Note: the PDK is modified. The flow below ran on ASAP7 with modified .lib files, in which the cells' delays, pin capacitances and power were randomly rescaled. The results are therefore not those of the original ASAP7. The other PDK files (.lef, .gds, wire RC) are unchanged.

--- src/rtl/gps_code_pkg.sv ---
// Shared types, constants and Gold-code feedback helpers for the GPS L1 C/A
// code NCO and PRN generator.
package gps_code_pkg;

    typedef logic [31:0] phase_t;
    typedef logic [9:0]  chip_idx_t;
    typedef logic [10:1] lfsr_t;

    localparam int unsigned CA_CHIPS           = 1023;
    localparam phase_t      NOMINAL_FCW_16M368 = 32'h1000_0000;
    localparam lfsr_t       LFSR_INIT          = 10'h3ff;

    // G1 characteristic polynomial 1 + x^3 + x^10
    function automatic logic g1_feedback(input lfsr_t s);
        return s[3] ^ s[10];
    endfunction

    // G2 characteristic polynomial 1 + x^2 + x^3 + x^6 + x^8 + x^9 + x^10
    function automatic logic g2_feedback(input lfsr_t s);
        return ^{s[2], s[3], s[6], s[8], s[9], s[10]};
    endfunction

endpackage

--- src/rtl/ca_code_lfsr.sv ---
// G1/G2 Gold-code register pair; the chip bit is the G1 output combined with
// the phase-selected G2 taps of the current state.
module ca_code_lfsr
    import gps_code_pkg::*;
#(
    parameter int unsigned G2_TAP_A = 2,
    parameter int unsigned G2_TAP_B = 6
) (
    input  logic clk,
    input  logic rst,
    input  logic step,
    input  logic reload,
    output logic chip
);

    lfsr_t g1_r;
    lfsr_t g2_r;

    // Shift both registers toward bit 10, or restart them at the code epoch
    always_ff @(posedge clk) begin
        if (rst) begin
            g1_r <= LFSR_INIT;
            g2_r <= LFSR_INIT;
        end else if (reload) begin
            g1_r <= LFSR_INIT;
            g2_r <= LFSR_INIT;
        end else if (step) begin
            g1_r <= {g1_r[9:1], g1_feedback(g1_r)};
            g2_r <= {g2_r[9:1], g2_feedback(g2_r)};
        end else begin
            g1_r <= g1_r;
            g2_r <= g2_r;
        end
    end

    assign chip = g1_r[10] ^ g2_r[G2_TAP_A] ^ g2_r[G2_TAP_B];

endmodule

--- src/rtl/code_nco_prn_gen.sv ---
// Code-tracking NCO driving a C/A PRN generator, with an early/prompt/late
// delay line feeding the DLL correlators.
module code_nco_prn_gen
    import gps_code_pkg::*;
#(
    parameter int unsigned             PHASE_W     = 32,
    parameter logic [PHASE_W-1:0]      NOMINAL_FCW = NOMINAL_FCW_16M368,
    parameter int unsigned             CHIPS       = CA_CHIPS,
    parameter int unsigned             G2_TAP_A    = 2,
    parameter int unsigned             G2_TAP_B    = 6,
    parameter int unsigned             EL_SPACING  = 8
) (
    input  logic               clk,
    input  logic               rst,
    input  logic               enable,
    input  logic               corr_valid,
    input  logic [PHASE_W-1:0] correction,
    output logic               early,
    output logic               prompt,
    output logic               late,
    output logic [9:0]         chip_idx,
    output logic               epoch,
    output logic [PHASE_W-1:0] code_phase
);

    localparam int unsigned DL_W = 2 * EL_SPACING;
    localparam chip_idx_t   LAST_CHIP = chip_idx_t'(CHIPS - 1);
    // Upper clamp keeps fcw below 2^(PHASE_W-1), so at most one carry per sample
    localparam logic signed [PHASE_W:0] FCW_MIN = {{PHASE_W{1'b0}}, 1'b1};
    localparam logic signed [PHASE_W:0] FCW_MAX = {2'b00, {(PHASE_W-1){1'b1}}};

    logic [PHASE_W-1:0]        phase_r;
    logic [PHASE_W-1:0]        fcw_r;
    chip_idx_t                 chip_idx_r;
    logic                      early_r;
    logic                      epoch_r;
    logic [DL_W:1]             dl_r;

    logic [PHASE_W:0]          acc_s;
    logic                      carry_s;
    logic                      wrap_s;
    logic                      step_s;
    logic                      reload_s;
    logic                      chip_s;
    logic signed [PHASE_W:0]   fcw_sum_s;
    logic [PHASE_W-1:0]        fcw_next_s;

    // Phase accumulation and chip-boundary decode
    always_comb begin
        acc_s    = {1'b0, phase_r} + {1'b0, fcw_r};
        carry_s  = acc_s[PHASE_W];
        wrap_s   = (chip_idx_r == LAST_CHIP);
        step_s   = enable & carry_s & ~wrap_s;
        reload_s = enable & carry_s & wrap_s;
    end

    // Nominal plus signed correction, clamped to the legal fcw range
    always_comb begin
        fcw_sum_s = $signed({1'b0, NOMINAL_FCW}) + $signed({correction[PHASE_W-1], correction});
        if (fcw_sum_s < FCW_MIN) begin
            fcw_next_s = FCW_MIN[PHASE_W-1:0];
        end else if (fcw_sum_s > FCW_MAX) begin
            fcw_next_s = FCW_MAX[PHASE_W-1:0];
        end else begin
            fcw_next_s = fcw_sum_s[PHASE_W-1:0];
        end
    end

    ca_code_lfsr #(
        .G2_TAP_A (G2_TAP_A),
        .G2_TAP_B (G2_TAP_B)
    ) u_lfsr (
        .clk    (clk),
        .rst    (rst),
        .step   (step_s),
        .reload (reload_s),
        .chip   (chip_s)
    );

    // NCO, chip counter, output registers and early/prompt/late delay line
    always_ff @(posedge clk) begin
        if (rst) begin
            phase_r    <= {PHASE_W{1'b0}};
            fcw_r      <= NOMINAL_FCW;
            chip_idx_r <= 10'd0;
            early_r    <= 1'b0;
            epoch_r    <= 1'b0;
            dl_r       <= {DL_W{1'b0}};
        end else begin
            if (corr_valid) begin
                fcw_r <= fcw_next_s;
            end else begin
                fcw_r <= fcw_r;
            end
            if (enable) begin
                phase_r <= acc_s[PHASE_W-1:0];
                early_r <= chip_s;
                dl_r    <= {dl_r[DL_W-1:1], early_r};
                epoch_r <= reload_s;
                if (carry_s) begin
                    chip_idx_r <= wrap_s ? 10'd0 : chip_idx_r + 10'd1;
                end else begin
                    chip_idx_r <= chip_idx_r;
                end
            end else begin
                epoch_r <= 1'b0;
            end
        end
    end

    assign early      = early_r;
    assign prompt     = dl_r[EL_SPACING];
    assign late       = dl_r[DL_W];
    assign chip_idx   = chip_idx_r;
    assign epoch      = epoch_r;
    assign code_phase = phase_r;

endmodule

--- config.mk ---
export PLATFORM = asap7
export DESIGN_NAME = code_nco_prn_gen
export DESIGN_NICKNAME = d
export VERILOG_FILES = /design/src/rtl/gps_code_pkg.sv /design/src/rtl/ca_code_lfsr.sv /design/src/rtl/code_nco_prn_gen.sv
export SDC_FILE = /design/constraint.sdc
export NUM_CORES = 1
export LEC_CHECK = 0
export ABC_AREA = 1
export ABC_CLOCK_PERIOD_IN_PS = 200
export BC_NLDM_LIB_FILES = /design/modified/asap7sc7p5t_AO_RVT_FF_nldm_211120.lib /design/modified/asap7sc7p5t_INVBUF_RVT_FF_nldm_220122.lib /design/modified/asap7sc7p5t_OA_RVT_FF_nldm_211120.lib /design/modified/asap7sc7p5t_SIMPLE_RVT_FF_nldm_211120.lib /design/modified/asap7sc7p5t_SEQ_RVT_FF_nldm_220123.lib
export BUFFER_PORTS_ARGS = -buffer_cell BUFx2_ASAP7_75t_R
export CORE_ASPECT_RATIO = 1.2
export CORE_MARGIN = 0.5
export CORE_UTILIZATION = 25
export CORNER = BC
export DETAILED_ROUTE_END_ITERATION = 16
export PLACE_DENSITY = 0.42
export RECOVER_POWER = 25
export SLEW_MARGIN = 0
export SYNTH_ARGS = -nofsm -noshare
export SYNTH_HDL_FRONTEND = slang
export SYNTH_SLANG_ARGS = --single-unit
--- constraint.sdc ---
# times in ps, capacitances in fF
create_clock -name clk -period 200 [get_ports clk]
set_input_delay 10 -clock clk [delete_from_list [all_inputs] [get_ports clk]]
set_output_delay 10 -clock clk [all_outputs]
set_load 0.5 [all_outputs]
--- asap7_excerpts/config.mk ---
# Some lines of asap7/config.mk
# The design's config.mk overrides what is set with ?=.
export DONT_USE_CELLS          = *x1p*_ASAP7* *xp*_ASAP7*
export DONT_USE_CELLS          += SDF* ICG*
export IO_PLACER_H             ?= M4
export IO_PLACER_V             ?= M5
export PLACE_DENSITY ?= 0.60
export MIN_ROUTING_LAYER       ?= M2
export MIN_CLK_ROUTING_LAYER   ?= M4
export MAX_ROUTING_LAYER       ?= M7
--- asap7_excerpts/tech.lef ---
# Some lines of asap7/lef/asap7_tech_1x_201209.lef
LAYER M1
  TYPE ROUTING ;
  DIRECTION VERTICAL ;
  PITCH 0.036 ;
  WIDTH 0.018 ;
END M1
LAYER M2
  TYPE ROUTING ;
  DIRECTION HORIZONTAL ;
  WIDTH 0.018 ;
  PITCH 0.045 0.036 ;
END M2
LAYER M3
  TYPE ROUTING ;
  DIRECTION VERTICAL ;
  PITCH 0.036 ;
  WIDTH 0.018 ;
END M3
LAYER M4
  TYPE ROUTING ;
  DIRECTION HORIZONTAL ;
  PITCH 0.048 ;
  WIDTH 0.024 ;
END M4
LAYER M5
  TYPE ROUTING ;
  DIRECTION VERTICAL ;
  PITCH 0.048 ;
  WIDTH 0.024 ;
END M5
LAYER M6
  TYPE ROUTING ;
  DIRECTION HORIZONTAL ;
  PITCH 0.064 ;
  WIDTH 0.032 ;
END M6
LAYER M7
  TYPE ROUTING ;
  DIRECTION VERTICAL ;
  PITCH 0.064 ;
  WIDTH 0.032 ;
  TYPE ROUTING ;
  DIRECTION VERTICAL ;
END M7
# Some lines of asap7/lef/asap7sc7p5t_28_R_1x_220121a.lef
SITE asap7sc7p5t
  CLASS CORE ;
  SIZE 0.054 BY 0.270 ;
END asap7sc7p5t
--- asap7_excerpts/setRC.tcl ---
# Some lines of asap7/setRC.tcl
# kohm/um and fF/um, for estimates until the routed wires are extracted.
set_layer_rc -layer M2 -resistance 4.62311E-02 -capacitance 1.84542E-01
set_layer_rc -layer M3 -resistance 3.63251E-02 -capacitance 1.53955E-01
set_layer_rc -layer M4 -resistance 2.03083E-02 -capacitance 1.89434E-01
set_layer_rc -layer M5 -resistance 1.93005E-02 -capacitance 1.71593E-01
set_layer_rc -layer M6 -resistance 1.18619E-02 -capacitance 1.76146E-01
set_layer_rc -layer M7 -resistance 1.25311E-02 -capacitance 1.47030E-01
set_wire_rc -signal -resistance 3.23151E-02 -capacitance 1.73323E-01
set_wire_rc -clock -resistance 5.13971E-02 -capacitance 1.44549E-01
--- asap7_excerpts/modified/cells.lib ---
/* modified .lib: these are not the original PDK's values */
/* An excerpt, not the whole library; the values are the modified ones that the flow read. Cells:
   for some kinds of gate, the type with the most instances after synthesis of run 1. It also covers
   part of the worst setup path after layout of run 1. Delay tables are given for some arcs of that
   path, cut to the rows and columns near its slews and loads. Where several tables fit an arc's
   edges, the slowest sets its delay; tables that set no delay on this path are left out. The other
   tables are samples, cut to their first index points. All files have the units and conditions of
   the first. Other cells, attributes and tables are omitted. */
/* /design/modified/asap7sc7p5t_AO_RVT_FF_nldm_211120.lib (modified) */
library (asap7sc7p5t_AO_RVT_FF_nldm_211120) {
  delay_model : table_lookup;
  capacitive_load_unit (1,ff);
  leakage_power_unit : "1pW";
  time_unit : "1ps";
  voltage_unit : "1V";
  nom_voltage : 0.77;
  lu_table_template (delay_template_7x7_x1) {
    variable_1 : input_net_transition;
    variable_2 : total_output_net_capacitance;
  }
  cell (AO21x1_ASAP7_75t_R) {
    area : 0.08748;
    leakage_power () {
      value : 154.188;
    }
    pin (Y) {
      direction : output;
      function : "(A1 * A2) + (B)";
      max_capacitance : 46.08;
    }
    pin (A1) {
      direction : input;
      capacitance : 0.477406;
    }
    pin (A2) {
      direction : input;
      capacitance : 0.488313;
    }
    pin (B) {
      direction : input;
      capacitance : 0.488537;
    }
  }
  cell (AOI21x1_ASAP7_75t_R) {
    area : 0.11664;
    pin (Y) {
      direction : output;
      function : "(!A1 * !B) + (!A2 * !B)";
      max_capacitance : 23.04;
      timing () {
        related_pin : "A2";
        timing_sense : negative_unate;
        timing_type : combinational;
        cell_fall (delay_template_7x7_x1) {
          index_1 ("10, 20");
          index_2 ("0.36, 0.72, 1.44");
          values ( \
            "6.51675, 7.41417, 9.10843", \
            "7.7882, 8.83499, 10.7502" \
          );
        }
      }
    }
    pin (A1) {
      direction : input;
      capacitance : 0.954638;
    }
    pin (A2) {
      direction : input;
      capacitance : 0.839123;
    }
    pin (B) {
      direction : input;
      capacitance : 0.956047;
    }
  }
}
/* /design/modified/asap7sc7p5t_INVBUF_RVT_FF_nldm_220122.lib (modified) */
library (asap7sc7p5t_INVBUF_RVT_FF_nldm_211120) {
  lu_table_template (delay_template_7x7_x1) {
    variable_1 : input_net_transition;
    variable_2 : total_output_net_capacitance;
  }
  cell (BUFx2_ASAP7_75t_R) {
    area : 0.0729;
    leakage_power () {
      value : 115.682;
    }
    pin (Y) {
      direction : output;
      function : "A";
      max_capacitance : 92.16;
    }
    pin (A) {
      direction : input;
      capacitance : 0.427011;
    }
  }
  cell (BUFx3_ASAP7_75t_R) {
    area : 0.08748;
    pin (Y) {
      direction : output;
      function : "A";
      max_capacitance : 92.16;
      timing () {
        related_pin : "A";
        timing_sense : positive_unate;
        timing_type : combinational;
        cell_fall (delay_template_7x7_x1) {
          index_1 ("5, 10, 20");
          index_2 ("23.04, 46.08");
          values ( \
            "19.1369, 30.4119", \
            "20.1599, 31.44", \
            "22.1073, 33.3755" \
          );
        }
      }
    }
    pin (A) {
      direction : input;
      capacitance : 0.5132;
    }
  }
  cell (INVx1_ASAP7_75t_R) {
    area : 0.04374;
    leakage_power () {
      value : 51.5336;
    }
    pin (Y) {
      direction : output;
      function : "!A";
      max_capacitance : 46.08;
    }
    pin (A) {
      direction : input;
      capacitance : 0.670042;
    }
  }
  cell (INVx2_ASAP7_75t_R) {
    area : 0.05832;
    pin (Y) {
      direction : output;
      function : "!A";
      max_capacitance : 92.16;
      timing () {
        related_pin : "A";
        timing_sense : negative_unate;
        timing_type : combinational;
        cell_fall (delay_template_7x7_x1) {
          index_1 ("10, 20");
          index_2 ("1.44, 2.88, 5.76");
          values ( \
            "5.36534, 7.39225, 10.7103", \
            "6.74673, 9.45182, 13.585" \
          );
        }
      }
    }
    pin (A) {
      direction : input;
      capacitance : 1.29404;
    }
  }
}
/* /design/modified/asap7sc7p5t_OA_RVT_FF_nldm_211120.lib (modified) */
library (asap7sc7p5t_OA_RVT_FF_nldm_211120) {
  lu_table_template (delay_template_7x7_x1) {
    variable_1 : input_net_transition;
    variable_2 : total_output_net_capacitance;
  }
  power_lut_template (power_template_7x7_x1) {
    variable_1 : input_transition_time;
    variable_2 : total_output_net_capacitance;
  }
  cell (OAI21x1_ASAP7_75t_R) {
    area : 0.11664;
    leakage_power () {
      value : 107.142;
    }
    pin (Y) {
      direction : output;
      function : "(!A1 * !A2) + (!B)";
      max_capacitance : 46.08;
      timing () {
        related_pin : "B";
        timing_sense : negative_unate;
        timing_type : combinational;
        when : "(!A1 * A2)";
        cell_rise (delay_template_7x7_x1) {
          index_1 ("5, 10, 20");
          index_2 ("0.72, 1.44");
          values ( \
            "2.88979, 3.54826", \
            "3.69303, 4.5296", \
            "4.80589, 5.94377" \
          );
        }
      }
      internal_power () {
        related_pin : "B";
        when : "(!A1 * A2)";
        rise_power (power_template_7x7_x1) {
          index_1 ("5, 10");
          index_2 ("0.72, 1.44");
          values ( \
            "0.354181, 0.36103", \
            "0.345977, 0.350109" \
          );
        }
      }
    }
    pin (A1) {
      direction : input;
      capacitance : 1.02854;
    }
    pin (A2) {
      direction : input;
      capacitance : 0.895504;
    }
    pin (B) {
      direction : input;
      capacitance : 1.14448;
    }
  }
}
/* /design/modified/asap7sc7p5t_SIMPLE_RVT_FF_nldm_211120.lib (modified) */
library (asap7sc7p5t_SIMPLE_RVT_FF_nldm_250407) {
  lu_table_template (delay_template_7x7) {
    variable_1 : input_net_transition;
    variable_2 : total_output_net_capacitance;
  }
  power_lut_template (power_template_7x7) {
    variable_1 : input_transition_time;
    variable_2 : total_output_net_capacitance;
  }
  cell (AND2x2_ASAP7_75t_R) {
    area : 0.08748;
    cell_leakage_power : 111.495;
    leakage_power () {
      value : 111.495;
    }
    pin (Y) {
      direction : output;
      function : "(A * B)";
      max_capacitance : 92.16;
      timing () {
        related_pin : "A";
        timing_sense : positive_unate;
        timing_type : combinational;
        cell_rise (delay_template_7x7) {
          index_1 ("5, 10, 20");
          index_2 ("1.44, 2.88");
          values ( \
            "13.3404, 15.6247", \
            "14.2309, 16.513", \
            "15.82, 18.1142" \
          );
        }
      }
    }
    pin (A) {
      direction : input;
      capacitance : 0.571182;
    }
    pin (B) {
      direction : input;
      capacitance : 0.582781;
    }
  }
  cell (FAx1_ASAP7_75t_R) {
    area : 0.20412;
    cell_leakage_power : 255.957;
    leakage_power () {
      value : 255.957;
    }
    pin (CON) {
      direction : output;
      function : "(!A * !B) + (!A * !CI) + (!B * !CI)";
      max_capacitance : 46.08;
      timing () {
        related_pin : "B";
        timing_sense : negative_unate;
        timing_type : combinational;
        when : "(!A * CI)";
        cell_rise (delay_template_7x7) {
          index_1 ("10, 20");
          index_2 ("0.72, 1.44, 2.88");
          values ( \
            "18.1094, 22.4301, 30.795", \
            "21.384, 25.7039, 34.1289" \
          );
        }
      }
    }
    pin (SN) {
      direction : output;
      function : "(A * B * !CI) + (A * !B * CI) + (!A * B * CI) + (!A * !B * !CI)";
      max_capacitance : 46.08;
    }
    pin (A) {
      direction : input;
      capacitance : 1.69592;
    }
    pin (B) {
      direction : input;
      capacitance : 1.86084;
    }
    pin (CI) {
      direction : input;
      capacitance : 1.37057;
    }
  }
  cell (NAND2x1_ASAP7_75t_R) {
    area : 0.08748;
    cell_leakage_power : 81.0553;
    leakage_power () {
      value : 81.0553;
    }
    pin (Y) {
      direction : output;
      function : "(!A) + (!B)";
      max_capacitance : 46.08;
      timing () {
        related_pin : "A";
        timing_sense : negative_unate;
        timing_type : combinational;
        cell_rise (delay_template_7x7) {
          index_1 ("5, 10");
          index_2 ("0.72, 1.44");
          values ( \
            "7.52229, 9.46448", \
            "9.11216, 11.066" \
          );
        }
      }
    }
    pin (A) {
      direction : input;
      capacitance : 1.01424;
    }
    pin (B) {
      direction : input;
      capacitance : 1.01572;
    }
  }
  cell (NOR2x1_ASAP7_75t_R) {
    area : 0.08748;
    cell_leakage_power : 65.1395;
    leakage_power () {
      value : 65.1395;
    }
    pin (Y) {
      direction : output;
      function : "(!A * !B)";
      max_capacitance : 46.08;
      timing () {
        related_pin : "B";
        timing_sense : negative_unate;
        timing_type : combinational;
        cell_rise (delay_template_7x7) {
          index_1 ("20, 40, 80");
          index_2 ("0.72, 1.44");
          values ( \
            "6.10956, 7.97468", \
            "7.69656, 10.1209", \
            "9.77657, 12.9506" \
          );
        }
      }
      internal_power () {
        related_pin : "B";
        rise_power (power_template_7x7) {
          index_1 ("5, 10");
          index_2 ("0.72, 1.44");
          values ( \
            "0.402116, 0.411409", \
            "0.391784, 0.399491" \
          );
        }
      }
    }
    pin (A) {
      direction : input;
      capacitance : 1.02407;
    }
    pin (B) {
      direction : input;
      capacitance : 1.03794;
    }
  }
  cell (OR4x1_ASAP7_75t_R) {
    area : 0.10206;
    cell_leakage_power : 161.848;
    leakage_power () {
      value : 161.848;
    }
    pin (Y) {
      direction : output;
      function : "(A) + (B) + (C) + (D)";
      max_capacitance : 46.08;
      timing () {
        related_pin : "A";
        timing_sense : positive_unate;
        timing_type : combinational;
        cell_rise (delay_template_7x7) {
          index_1 ("5, 10, 20");
          index_2 ("0.72, 1.44");
          values ( \
            "7.14906, 8.62515", \
            "8.17054, 9.6484", \
            "9.57861, 11.0859" \
          );
        }
      }
    }
    pin (A) {
      direction : input;
      capacitance : 0.610945;
    }
    pin (B) {
      direction : input;
      capacitance : 0.57069;
    }
    pin (C) {
      direction : input;
      capacitance : 0.569471;
    }
    pin (D) {
      direction : input;
      capacitance : 0.586312;
    }
  }
  cell (XOR2x2_ASAP7_75t_R) {
    area : 0.16038;
    cell_leakage_power : 318.594;
    leakage_power () {
      value : 318.594;
    }
    pin (Y) {
      direction : output;
      function : "(A * !B) + (!A * B)";
      max_capacitance : 92.16;
      timing () {
        related_pin : "A";
        timing_sense : non_unate;
        timing_type : combinational;
        cell_rise (delay_template_7x7) {
          index_1 ("5, 10, 20");
          index_2 ("1.44, 2.88, 5.76");
          values ( \
            "15.7255, 17.4855, 20.4814", \
            "16.7244, 18.4872, 21.4825", \
            "18.4616, 20.2259, 23.2231" \
          );
        }
      }
    }
    pin (A) {
      direction : input;
      capacitance : 0.926118;
    }
    pin (B) {
      direction : input;
      capacitance : 1.00602;
    }
  }
}
/* /design/modified/asap7sc7p5t_SEQ_RVT_FF_nldm_220123.lib (modified) */
library (asap7sc7p5t_SEQ_RVT_FF_nldm_220123) {
  lu_table_template (delay_template_7x7) {
    variable_1 : input_net_transition;
    variable_2 : total_output_net_capacitance;
  }
  power_lut_template (passive_power_template_7x1) {
    variable_1 : input_transition_time;
  }
  cell (DFFHQNx1_ASAP7_75t_R) {
    area : 0.2916;
    leakage_power () {
      value : 185.359;
    }
    pin (QN) {
      direction : output;
      function : "IQN";
      max_capacitance : 46.08;
      timing () {
        related_pin : "CLK";
        timing_sense : non_unate;
        timing_type : rising_edge;
        cell_rise (delay_template_7x7) {
          index_1 ("5, 10, 20");
          index_2 ("2.88, 5.76");
          values ( \
            "26.7957, 32.5392", \
            "27.7655, 33.5219", \
            "29.4025, 35.1469" \
          );
        }
      }
    }
    pin (CLK) {
      direction : input;
      capacitance : 0.401948;
      internal_power () {
        when : "(!D * !QN)";
        fall_power (passive_power_template_7x1) {
          index_1 ("5, 10");
          values ( \
            "0.642345, 0.63716" \
          );
        }
      }
    }
    pin (D) {
      direction : input;
      capacitance : 0.478439;
    }
    ff (IQN,IQNN) {
      clocked_on : "CLK";
      next_state : "!D";
    }
  }
}
Results with the modified .lib:
Use of the excerpt's cells after synthesis of run 1
{ "synth_cells_by_type": {"columns": ["cell_type", "n", "total_area_um2"], "rows": [
  ["NOR2x1", 209, 18.283],
  ["INVx1", 187, 8.179],
  ["OAI21x1", 154, 17.963],
  ["DFFHQNx1", 111, 32.368],
  ["BUFx2", 93, 6.780],
  ["NAND2x1", 58, 5.074],
  ["AO21x1", 52, 4.549],
  ["XOR2x2", 44, 7.057],
  ["AOI21x1", 23, 2.683],
  ["AND2x2", 10, 0.875],
  ["BUFx3", 9, 0.787],
  ["OR4x1", 8, 0.816],
  ["INVx2", 7, 0.408],
  ["FAx1", 1, 0.204],
  ["types not in the excerpt (17)", 146, 18.473],
  ["all cells", 1112, 124.499]
]} }

Slew, load and delay along the final worst setup path of run 1
Loads are pin plus wire capacitance. Wire resistance can move a delay away from a plain table lookup.
{ "layout_launch": {"kind": "register to register", "launch_clk_at_ps": 26.5} }
{ "layout_arcs": {"columns": ["cell_type", "pins", "edges", "input_wire_delay_ps", "input_slew_ps", "load_cap_fF", "cell_delay_ps"], "rows": [
  ["DFFHQNx1", "CLK to QN", "rise to rise", 0.0, 9.8, 2.91, 27.7],
  ["INVx1", "A to Y", "rise to fall", 0.1, 16.6, 3.00, 13.0],
  ["FAx1", "B to CON", "fall to rise", 0.1, 17.8, 1.67, 26.3],
  ["NOR2x1", "A to Y", "rise to fall", 0.1, 38.7, 0.93, 9.7],
  ["OAI21x1", "A2 to Y", "fall to rise", 0.1, 10.3, 2.10, 7.9],
  ["NOR2x1", "A to Y", "rise to fall", 0.1, 11.5, 3.03, 9.7],
  ["OAI21x1", "A2 to Y", "fall to rise", 0.2, 13.4, 1.58, 7.5],
  ["AOI21x1", "A2 to Y", "rise to fall", 0.1, 10.3, 1.14, 8.4],
  ["OAI21x1", "A2 to Y", "fall to rise", 0.1, 13.0, 3.55, 10.5],
  ["INVx2", "A to Y", "rise to fall", 0.6, 17.4, 3.22, 9.3],
  ["BUFx3", "A to Y", "fall to fall", 0.2, 11.9, 24.89, 17.9],
  ["NOR2x1", "B to Y", "fall to rise", 6.7, 36.9, 1.19, 8.9],
  ["NOR2x1", "B to Y", "rise to fall", 0.1, 11.5, 1.17, 5.8],
  ["OAI21x1", "B to Y", "fall to rise", 0.1, 7.2, 0.52, 3.0]
]} }
{ "layout_path_end": {"arrival_time_ps": 200.9, "required_time_ps": 220.8, "slack_ps": 19.9} }

Results with the modified .lib:
==> impl_metrics.env, run 1 <==
export IMPL_wl_m3_mm=1.376
export IMPL_holdPathStages=4
export IMPL_finalWorstSetupSlack_ps=19.90
export IMPL_path_class="flip-flop to flip-flop"
export IMPL_via_per_inst=6.177
export IMPL_yosysWarnings=1
export IMPL_yosysTopAreaCell="DFFHQNx1"
export IMPL_clockBufferDepth=2
export IMPL_p_total_mw=1.775
export IMPL_grt_max_degree=56
export IMPL_synthArstFlopShare_pct=0
export IMPL_period_minus_slack_ps=180.1
export IMPL_fin_nets=1165
export IMPL_critPathArrivalTime_ps=201
export IMPL_tightest_slew_ps=111.5
export IMPL_place_ws_ps=19.23
export IMPL_setup_viol=0
export IMPL_syn_inst=1112
export IMPL_grt_pass1_wl_mm=4.161
export IMPL_syn_nets=1149
export IMPL_die_x_um=21.37
export IMPL_initial_utilization_pct=25.23
export IMPL_post_cts_resized=0
export IMPL_finalHoldViolations=0
export IMPL_syn2layout_area_growth_pct=6.933
export IMPL_synthTopCellsByArea="DFFHQNx1, NOR2x1, OAI21x1, INVx1, XOR2x2"
export IMPL_drtIter0Drc=89
export IMPL_rsz0062_at_grt="no"
export IMPL_min_period_over_period_pct=90.05
export IMPL_drc_errors=0
export IMPL_die_y_um=25.45
export IMPL_row_count=90
export IMPL_pin_count=82
export IMPL_insertedDiodeCount=0
export IMPL_synth_area_um2=124.5
export IMPL_wl_mm=2.694
export IMPL_worstPathRequired_ps=221
export IMPL_dp_hpwl_mm=2.116
export IMPL_finalMaxSlewViolations=0
export IMPL_cts_inserted_buffers=9
export IMPL_crit_start="fcw_r[1]$_SDFFE_PP0P_"
export IMPL_tns_ps=0
export IMPL_outcome="finished, final reports clean"
export IMPL_cp_end_kind="flip-flop"
export IMPL_clock_fmax_mhz=5552
export IMPL_synth_main_ff_cell="DFFHQNx1"
export IMPL_hold_end="fcw_r[16]$_SDFFE_PP0P_"
export IMPL_slew_headroom_pct=65.17
export IMPL_path_cells="INVx1 > FAx1 > NOR2x1 > OAI21x1 > NOR2x1 > OAI21x1 > AOI21x1 > OAI21x1 > INVx2 > BUFx3 > NOR2x1 > NOR2x1 > OAI21x1"
export IMPL_vias=8110
export IMPL_r2r_start="fcw_r[1]$_SDFFE_PP0P_"
export IMPL_max_vdd_ir_drop_mv=3.694
export IMPL_slowest_delay_ps=28
export IMPL_grt_total_usage_pct=6.193
export IMPL_regToRegEndpoint="u_lfsr.g2_r[0]$_SDFFE_PP1P_"
export IMPL_min_path_type="input pin to flip-flop"
export IMPL_critPathTopFamily="buffers and inverters"
export IMPL_drt_pass1_iter_count=4
export IMPL_r2r_cells=13
export IMPL_core_area_um2=493.4
export IMPL_wl_m4_um=102
export IMPL_power_per_cell_area_nw_per_um2=13330
export IMPL_postLayoutCoreUtil_pct=26.98
export IMPL_cp_max_fo=21
export IMPL_gp_congestion=0.5321
export IMPL_numPortBuffers=81
export IMPL_root_buffer="BUFx8"
export IMPL_clk_pin_slew_ps=11
export IMPL_htreeDepth=3
export IMPL_cts_tree="built"
export IMPL_avgSynthCellArea_um2=0.1120
export IMPL_clkLatencyLatePin_ps=28
export IMPL_wl_m2_mm=1.156
export IMPL_r2r_slack_ps=20
export IMPL_drive_above_1_share_pct=26.48
export IMPL_holdWs_ps=2.192
export IMPL_grt_overflow=0
export IMPL_final_antenna_net_count=0
export IMPL_critPathSlowestCell="DFFHQNx1"
export IMPL_grt_pass1_vias=7868
export IMPL_cts_sinks=111
export IMPL_leakagePower_nw=116.2
export IMPL_yosysSeqAreaShare_pct=26.00
export IMPL_synth_top_area_share_pct=26.00
export IMPL_routedWlPerCell_um=2.052
export IMPL_dieArea_um2=543.8
export IMPL_yosysUniqueCellTypes=31
export IMPL_crit_buf_inv=3
export IMPL_cap_violations=0
export IMPL_min_from="correction[16]"
export IMPL_critPathLaunchType="flip-flop"
export IMPL_skew_ps=2.402
export IMPL_ys_ff_latch=111
-- synthesized netlist by cell type, types with 8 or more instances --
cell type and instances:
BUFx2 93, OR4x1 8, OA211x2 18, DFFHQNx1 111, AND2x2 10, AND3x1 8
AO21x1 52, XNOR2x2 36, BUFx3 9, OA21x2 48, NAND2x1 58, INVx1 187
OAI21x1 154, NOR3x1 11, NOR2x1 209, AOI21x1 23, XOR2x2 44
-- tightest hold or removal path, cell delays in order --
cell,delay (ps)
BUFx2,7
OAI21x1,5
NOR2x1,5
OA21x2,10
-- area by class of cell --
class                      count  area [um^2]
clock buffer                   9        1.575
clock inverter                 7        1.152
fill                        2391        360.3
inverter                     195        8.646
multi-input combinational    702        75.64
sequential                   111        32.37
tap                          180        5.249
timing repair buffer         109        8.500
-- logic make-up after synthesis --
group / Yosys count / synth area share [%]
flops: 111 / 26.00
xor+xnor: 82 / 10.59
simple gates: 321 / 23.75
buf+inv: 299 / 13.25
compound gates: 298 / 26.26
fa+ha+maj: 1 / 0.1640
-- state kept, by name, summed over array words and instances, names as in the netlist --
name and cells:
early 1, epoch 1, dl_r 16, fcw_r 31, u_lfsr.g1_r 10, code_phase 32
u_lfsr.g2_r 10, chip_idx 10
-- per-stage QoR --
| stage | instance area (um^2) | instances |
|---|---|---|
| floorplan | 124.5 | 1112 |
| global placement | 130.1 | 1292 |
| detailed placement | 130.1 | 1292 |
| CTS | 133.2 | 1313 |
| global route | 133.1 | 1313 |
| finish | 133.1 | 1313 |
-- where the power goes --
part           internal, mW  switching [mW]
logic                 0.184           0.231
clock network         0.220           0.302
registers             0.782          0.0547
-- worst max-delay path by stage --
stage / end / slack, ps / cells past startpoint
finish: u_lfsr.g2_r[0]$_SDFFE_PP1P_ / 20 / 13
floorplan: u_lfsr.g1_r[0]$_SDFFE_PP1P_ / 22 / 13
CTS: u_lfsr.g1_r[0]$_SDFFE_PP1P_ / 21 / 13
global placement: u_lfsr.g2_r[9]$_SDFFE_PP1P_ / 23 / 13
detailed placement: u_lfsr.g1_r[3]$_SDFFE_PP1P_ / 19 / 13
global route: u_lfsr.g1_r[3]$_SDFFE_PP1P_ / 8 / 13
-- placed cells by master (no fill, tap or decap) --
| cell | netlist | layout |
|---|---|---|
| AO21x1 | 52 | 52 |
| NAND3x1 | 1 | 1 |
| AOI21x1 | 23 | 23 |
| OR5x1 | 3 | 3 |
| FAx1 | 1 | 1 |
| NOR2x2 | 3 | 3 |
| XOR2x2 | 44 | 44 |
| OR4x1 | 8 | 8 |
| INVx6 | 0 | 3 |
| XNOR2x2 | 36 | 36 |
| CKINVDCx5p33 | 0 | 2 |
| DFFHQNx1 | 111 | 111 |
| INVx4 | 0 | 1 |
| NAND2x1 | 58 | 58 |
| BUFx3 | 9 | 18 |
| INVx3 | 1 | 2 |
| XNOR2x1 | 2 | 2 |
| OA21x2 | 48 | 48 |
| OA211x2 | 18 | 18 |
| INVx1 | 187 | 188 |
| BUFx2 | 93 | 87 |
| BUFx6f | 1 | 4 |
| NAND2x2 | 4 | 4 |
| NOR2x1 | 209 | 209 |
| OAI21x1 | 154 | 154 |
| OAI22x1 | 2 | 2 |
| BUFx8 | 0 | 9 |
| NOR3x1 | 11 | 11 |
| INVx2 | 7 | 6 |
| AOI221x1 | 1 | 1 |
| OR3x1 | 1 | 1 |
| AND2x2 | 10 | 10 |
| AND3x1 | 8 | 8 |
| OR2x2 | 5 | 5 |
-- per-layer routing --
metal,part of all wire [%],GRT usage [%],up-vias
M7,0,0,-
M6,0,0,0
M5,2.2,1.740,2
M4,3.8,1.424,54
M3,51,12.96,176
M2,43,13.80,4444
M1,-,-,3434
-- repair_timing --
item,CTS,global route
hold buffers,5,0
setup buffers,0,0
endpoints found under the hold margin,5,0
No activity file was read; power rests on OpenSTA's default activity.
==> inputs of run 2 (changes only) <==
- ABC_CLOCK_PERIOD_IN_PS: 200 -> 160
- PLACE_DENSITY: 0.42 -> 0.44
- clock period: 200 -> 160 ps (I/O delays scaled with it)
Results with the modified .lib:
==> impl_metrics.env, run 2 (synthesis results as in run 1) <==
export IMPL_skew_ps=2.283
export IMPL_drive_above_1_share_pct=32.36
export IMPL_cp_max_fo=13
export IMPL_clk_pin_slew_ps=11
export IMPL_insertedDiodeCount=0
export IMPL_core_area_um2=493.4
export IMPL_dieArea_um2=543.8
export IMPL_outcome="finished, final reports clean"
export IMPL_critPathArrivalTime_ps=174
export IMPL_row_count=90
export IMPL_drt_pass1_iter_count=4
export IMPL_pin_count=82
export IMPL_grt_pass1_wl_mm=4.330
export IMPL_setup_viol=0
export IMPL_die_x_um=21.37
export IMPL_cts_tree="built"
export IMPL_drc_errors=0
export IMPL_initial_utilization_pct=25.23
export IMPL_instances_no_fill=1410
export IMPL_cap_violations=0
export IMPL_numPortBuffers=81
export IMPL_drtIter0Drc=119
export IMPL_worstPathRequired_ps=181
export IMPL_vias=8529
export IMPL_slew_headroom_pct=71.85
export IMPL_grt_overflow=0
export IMPL_path_class="flip-flop to flip-flop"
export IMPL_cts_sinks=111
export IMPL_power_per_cell_area_nw_per_um2=16540
export IMPL_final_cell_mix="NOR2x1, INVx1, OAI21x1"
export IMPL_dp_hpwl_mm=2.227
export IMPL_leakagePower_nw=130.2
export IMPL_max_vdd_ir_drop_mv=6.145
export IMPL_place_inst=1371
export IMPL_largest_reg_flops=32
export IMPL_via_per_inst=6.049
export IMPL_root_buffer="BUFx8"
export IMPL_wl_mm=2.795
export IMPL_critPathLaunchType="flip-flop"
export IMPL_htreeDepth=3
export IMPL_final_antenna_net_count=0
export IMPL_period_minus_slack_ps=153.0
export IMPL_min_path_type="input pin to flip-flop"
export IMPL_die_y_um=25.45
export IMPL_grt_total_usage_pct=6.433
export IMPL_fin_nets=1262
export IMPL_rsz0062_at_grt="yes"
export IMPL_tightest_slew_ps=90.10
export IMPL_cp_end_kind="flip-flop"
export IMPL_finalHoldViolations=0
export IMPL_syn2layout_area_growth_pct=13.67
export IMPL_clockBufferDepth=2
export IMPL_holdWs_ps=1.719
export IMPL_cts_inserted_buffers=9
export IMPL_final_common_cell="NOR2x1"
export IMPL_grt_pass1_vias=8230
export IMPL_grt_max_degree=50
export IMPL_clock_fmax_mhz=6537
export IMPL_routedWlPerCell_um=1.982
export IMPL_clkLatencyLatePin_ps=27
export IMPL_p_total_mw=2.341
export IMPL_gp_congestion=0.5581
export IMPL_min_period_over_period_pct=95.62
export IMPL_postLayoutCoreUtil_pct=28.68
export IMPL_finalMaxSlewViolations=0
-- run 2: cell types whose count changed in the layout (fill, tap and decap cells not counted) --
cell	delta
INVx6	-1
CKINVDCx5p33	-1
INVx4	+1
BUFx6f	+2
BUFx2	+24
BUFx24	+1
INVx1	-1
BUFx4f	+1
BUFx3	+70
INVx2	+1
-- run 2: final cells by class --
type                       instances  area (um^2)
clock buffer                      10        2.012
multi-input combinational        702        75.64
clock inverter                     6       0.8019
sequential                       111        32.37
timing repair buffer             206        16.78
fill                            2423        351.9
tap                              180        5.249
inverter                         195        8.661
-- run 2: per-layer routing --
metal / GRT usage [%] / share of wire (%) / vias to the layer above / routed length [um]
M1: - / - / 3628 / -
M2: 15.00 / 44 / 4633 / 1226
M3: 13.33 / 51 / 215 / 1412
M4: 1.188 / 3.6 / 53 / 100
M5: 1.562 / 2.0 / 0 / 56
M6: 0 / 0 / 0 / 0
M7: 0 / 0 / - / 0
-- run 2: power breakdown --
group | switching (mW) | internal (mW) | leakage (nW)
combinational | 0.334 | 0.281 | 106
sequential | 0.0376 | 0.977 | 21.2
clock | 0.367 | 0.343 | 3.17
-- run 2: path summary, 6_finish.rpt --
path	start	to	slack, ps	cells after the start
max	code_phase[19]$_SDFFE_PP0P_	u_lfsr.g2_r[1]$_SDFFE_PP1P_	7	12
min	correction[23]	fcw_r[23]$_SDFFE_PP0P_	2	4
max reg2reg	code_phase[19]$_SDFFE_PP0P_	u_lfsr.g2_r[1]$_SDFFE_PP1P_	7	12
min reg2reg	u_lfsr.g2_r[6]$_SDFFE_PP1P_	u_lfsr.g2_r[7]$_SDFFE_PP1P_	21	1
-- run 2: worst max-delay path, stage by stage (launching register included) --
cell and delay [ps]:
DFFHQNx1 30, XNOR2x1 14, NOR2x1 11, NAND2x2 14, NOR2x1 8, NAND2x1 9, AOI21x1 8, OAI21x1 10
INVx2 11, BUFx6f 11, NOR2x1 7, NOR2x1 5, OAI21x1 3
-- run 2: metrics by stage --
stage / TNS, ps / worst slack (ps) / instance area, um^2
detailed placement: 0 / 2.311 / 137.1
global placement: 0 / 3.482 / 137.1
CTS: 0 / 4.344 / 141.3
floorplan: -221.6 / -9.469 / 124.5
global route: -11.59 / -2.334 / 141.5
finish: 0 / 7.014 / 141.5
-- run 2: timing repair --
item	4_1_cts	5_1_grt
hold buffers	20	0
endpoints found under the hold margin	20	0
resized for setup	0	1
setup endpoints to repair	0	31
setup buffers	0	3
==> inputs of run 3 (changes only) <==
- CORE_MARGIN: 0.5 -> 1
- GPL_TIMING_DRIVEN: unset -> 0
- MAX_ROUTING_LAYER: unset -> M5
Results with the modified .lib:
==> impl_metrics.env, run 3 (synthesis results as in run 1) <==
export IMPL_register_area_um2=32.37
export IMPL_vias=8467
export IMPL_hold_end="fcw_r[1]$_SDFFE_PP0P_"
export IMPL_tns_ps=-3.973
export IMPL_clock_fmax_mhz=6210
export IMPL_path_cells="BUFx2 > XNOR2x2 > NOR2x1 > NAND2x2 > NOR2x1 > NAND2x1 > AOI21x1 > OAI21x1 > INVx3 > BUFx6f > NOR2x1 > OAI21x1 > INVx1"
export IMPL_critPathTopFamily="simple AND/OR/NAND/NOR gates"
export IMPL_syn2layout_area_growth_pct=14.58
export IMPL_tightest_slew_ps=50.51
export IMPL_grt_total_usage_pct=7.706
export IMPL_clockBufferDepth=2
export IMPL_place_area_um2=135.6
export IMPL_drive_above_1_share_pct=34.35
export IMPL_n_fill_cell=2418
export IMPL_worstPathRequired_ps=180
export IMPL_max_vdd_ir_drop_mv=4.544
export IMPL_period_minus_slack_ps=161.0
export IMPL_rsz0062_at_grt="yes"
export IMPL_dieArea_um2=591.6
export IMPL_grt_max_degree=19
export IMPL_skew_ps=2.602
export IMPL_numPortBuffers=79
export IMPL_cp_max_fo=6
export IMPL_violations="setup timing"
export IMPL_holdWs_ps=2.141
export IMPL_drc_errors=0
export IMPL_min_period_over_period_pct=100.6
export IMPL_clkLatencyLatePin_ps=28
export IMPL_finalWorstSetupSlack_ps=-1.037
export IMPL_cp_end_kind="flip-flop"
export IMPL_initial_utilization_pct=25.23
export IMPL_cts_tree="built"
export IMPL_min_from="correction[1]"
export IMPL_final_common_cell="NOR2x1"
export IMPL_insertedDiodeCount=0
export IMPL_slew_headroom_pct=84.22
export IMPL_finalHoldViolations=0
export IMPL_gp_congestion=0.6183
export IMPL_outcome="finished with violations"
export IMPL_multi_input_area_um2=76.11
export IMPL_critPathLaunchType="flip-flop"
export IMPL_routedWlPerCell_um=2.001
export IMPL_cap_violations=0
export IMPL_grt_overflow=0
export IMPL_final_antenna_net_count=0
export IMPL_via_per_inst=5.925
export IMPL_root_buffer="BUFx8"
export IMPL_drtIter0Drc=52
export IMPL_drt_pass1_iter_count=4
export IMPL_setup_viol=9
export IMPL_r2r_slack_ps=-1
export IMPL_path_class="flip-flop to flip-flop"
export IMPL_pin_count=82
export IMPL_wl_mm=2.860
export IMPL_dp_hpwl_mm=2.339
export IMPL_finalMaxSlewViolations=0
export IMPL_slowest_delay_ps=21
export IMPL_die_y_um=26.45
export IMPL_htreeDepth=3
export IMPL_crit_path_frequent_cell="NOR2x1"
export IMPL_grt_pass1_wl_mm=4.339
export IMPL_cts_inserted_buffers=9
export IMPL_core_area_um2=493.4
export IMPL_cts_sinks=111
export IMPL_final_area_um2=142.7
export IMPL_grt_pass1_vias=8146
export IMPL_min_path_type="input pin to flip-flop"
export IMPL_row_count=90
export IMPL_clk_pin_slew_ps=9
export IMPL_power_per_cell_area_nw_per_um2=16080
export IMPL_final_cell_mix="NOR2x1, BUFx2, INVx1"
export IMPL_largest_reg_flops=32
export IMPL_fin_nets=1282
export IMPL_regToRegEndpoint="chip_idx[8]$_SDFFE_PP0P_"
export IMPL_critPathSlowestCell="DFFHQNx1"
export IMPL_holdPathStages=4
export IMPL_r2r_start="code_phase[17]$_SDFFE_PP0P_"
export IMPL_critPathArrivalTime_ps=181
export IMPL_leakagePower_nw=130.4
export IMPL_r2r_cells=13
export IMPL_die_x_um=22.37
export IMPL_crit_buf_inv=4
-- run 3: worst max path at each step --
stage	slack, ps	endpoint	depth (start not counted)	startpoint
6_report	-1	chip_idx[8]$_SDFFE_PP0P_	13	code_phase[17]$_SDFFE_PP0P_
5_1_grt	-11	u_lfsr.g2_r[1]$_SDFFE_PP1P_	13	fcw_r[0]$_SDFFE_PP0P_
4_1_cts	-2	chip_idx[6]$_SDFFE_PP0P_	14	fcw_r[0]$_SDFFE_PP0P_
3_5_place_dp	-36	u_lfsr.g2_r[4]$_SDFFE_PP1P_	12	fcw_r[0]$_SDFFE_PP0P_
3_3_place_gp	-36	u_lfsr.g2_r[3]$_SDFFE_PP1P_	12	fcw_r[0]$_SDFFE_PP0P_
2_1_floorplan	-9	u_lfsr.g2_r[3]$_SDFFE_PP1P_	12	fcw_r[0]$_SDFFE_PP0P_
-- run 3: area by class of cell --
cell class	count	share of cell area [%]
multi-input cells	702	53.35
flip-flops and latches	111	22.69
repair buffers	122	6.562
inverters	195	6.122
plain buffers	104	5.856
well taps	180	3.679
clock buffers	11	1.492
clock inverters	4	0.2453
-- run 3: what timing repair did --
item | 4_1_cts | 5_1_grt
endpoints found under the setup margin | 41 | 37
hold buffers | 19 | 0
endpoints found under the hold margin | 19 | 0
setup buffers | 10 | 10
resized for setup | 10 | 27
gates cloned | 0 | 4
pin swaps | 5 | 13
-- run 3: worst min-delay path, cell delays in order --
cell	delay, ps
BUFx2	8
OAI21x1	5
NOR2x1	4
OA21x2	10
-- run 3: per-layer routing --
layer	GRT usage [%]	up-vias	wire length, um
M7	-	-	0
M4	1.327	53	123
M5	1.670	0	69
M2	13.22	4556	1207
M1	-	3666	-
M3	12.44	192	1460
M6	-	0	0
-- run 3: metrics by stage --
stage	util [%]	instances	total power [mW]	setup WS, ps
global route	28.91	1429	2.390	-10.51
global placement	27.47	1371	1.631	-36.38
finish	28.91	1429	2.294	-1.037
detailed placement	27.47	1371	1.632	-36.47
CTS	28.51	1415	2.324	-1.692
floorplan	-	1112	1.517	-9.469
-- run 3: power by group --
part           switching (mW)  total [mW]  internal [mW]
sequential             0.0267        1.01          0.979
combinational           0.342       0.613          0.271
clock                   0.332       0.675          0.343
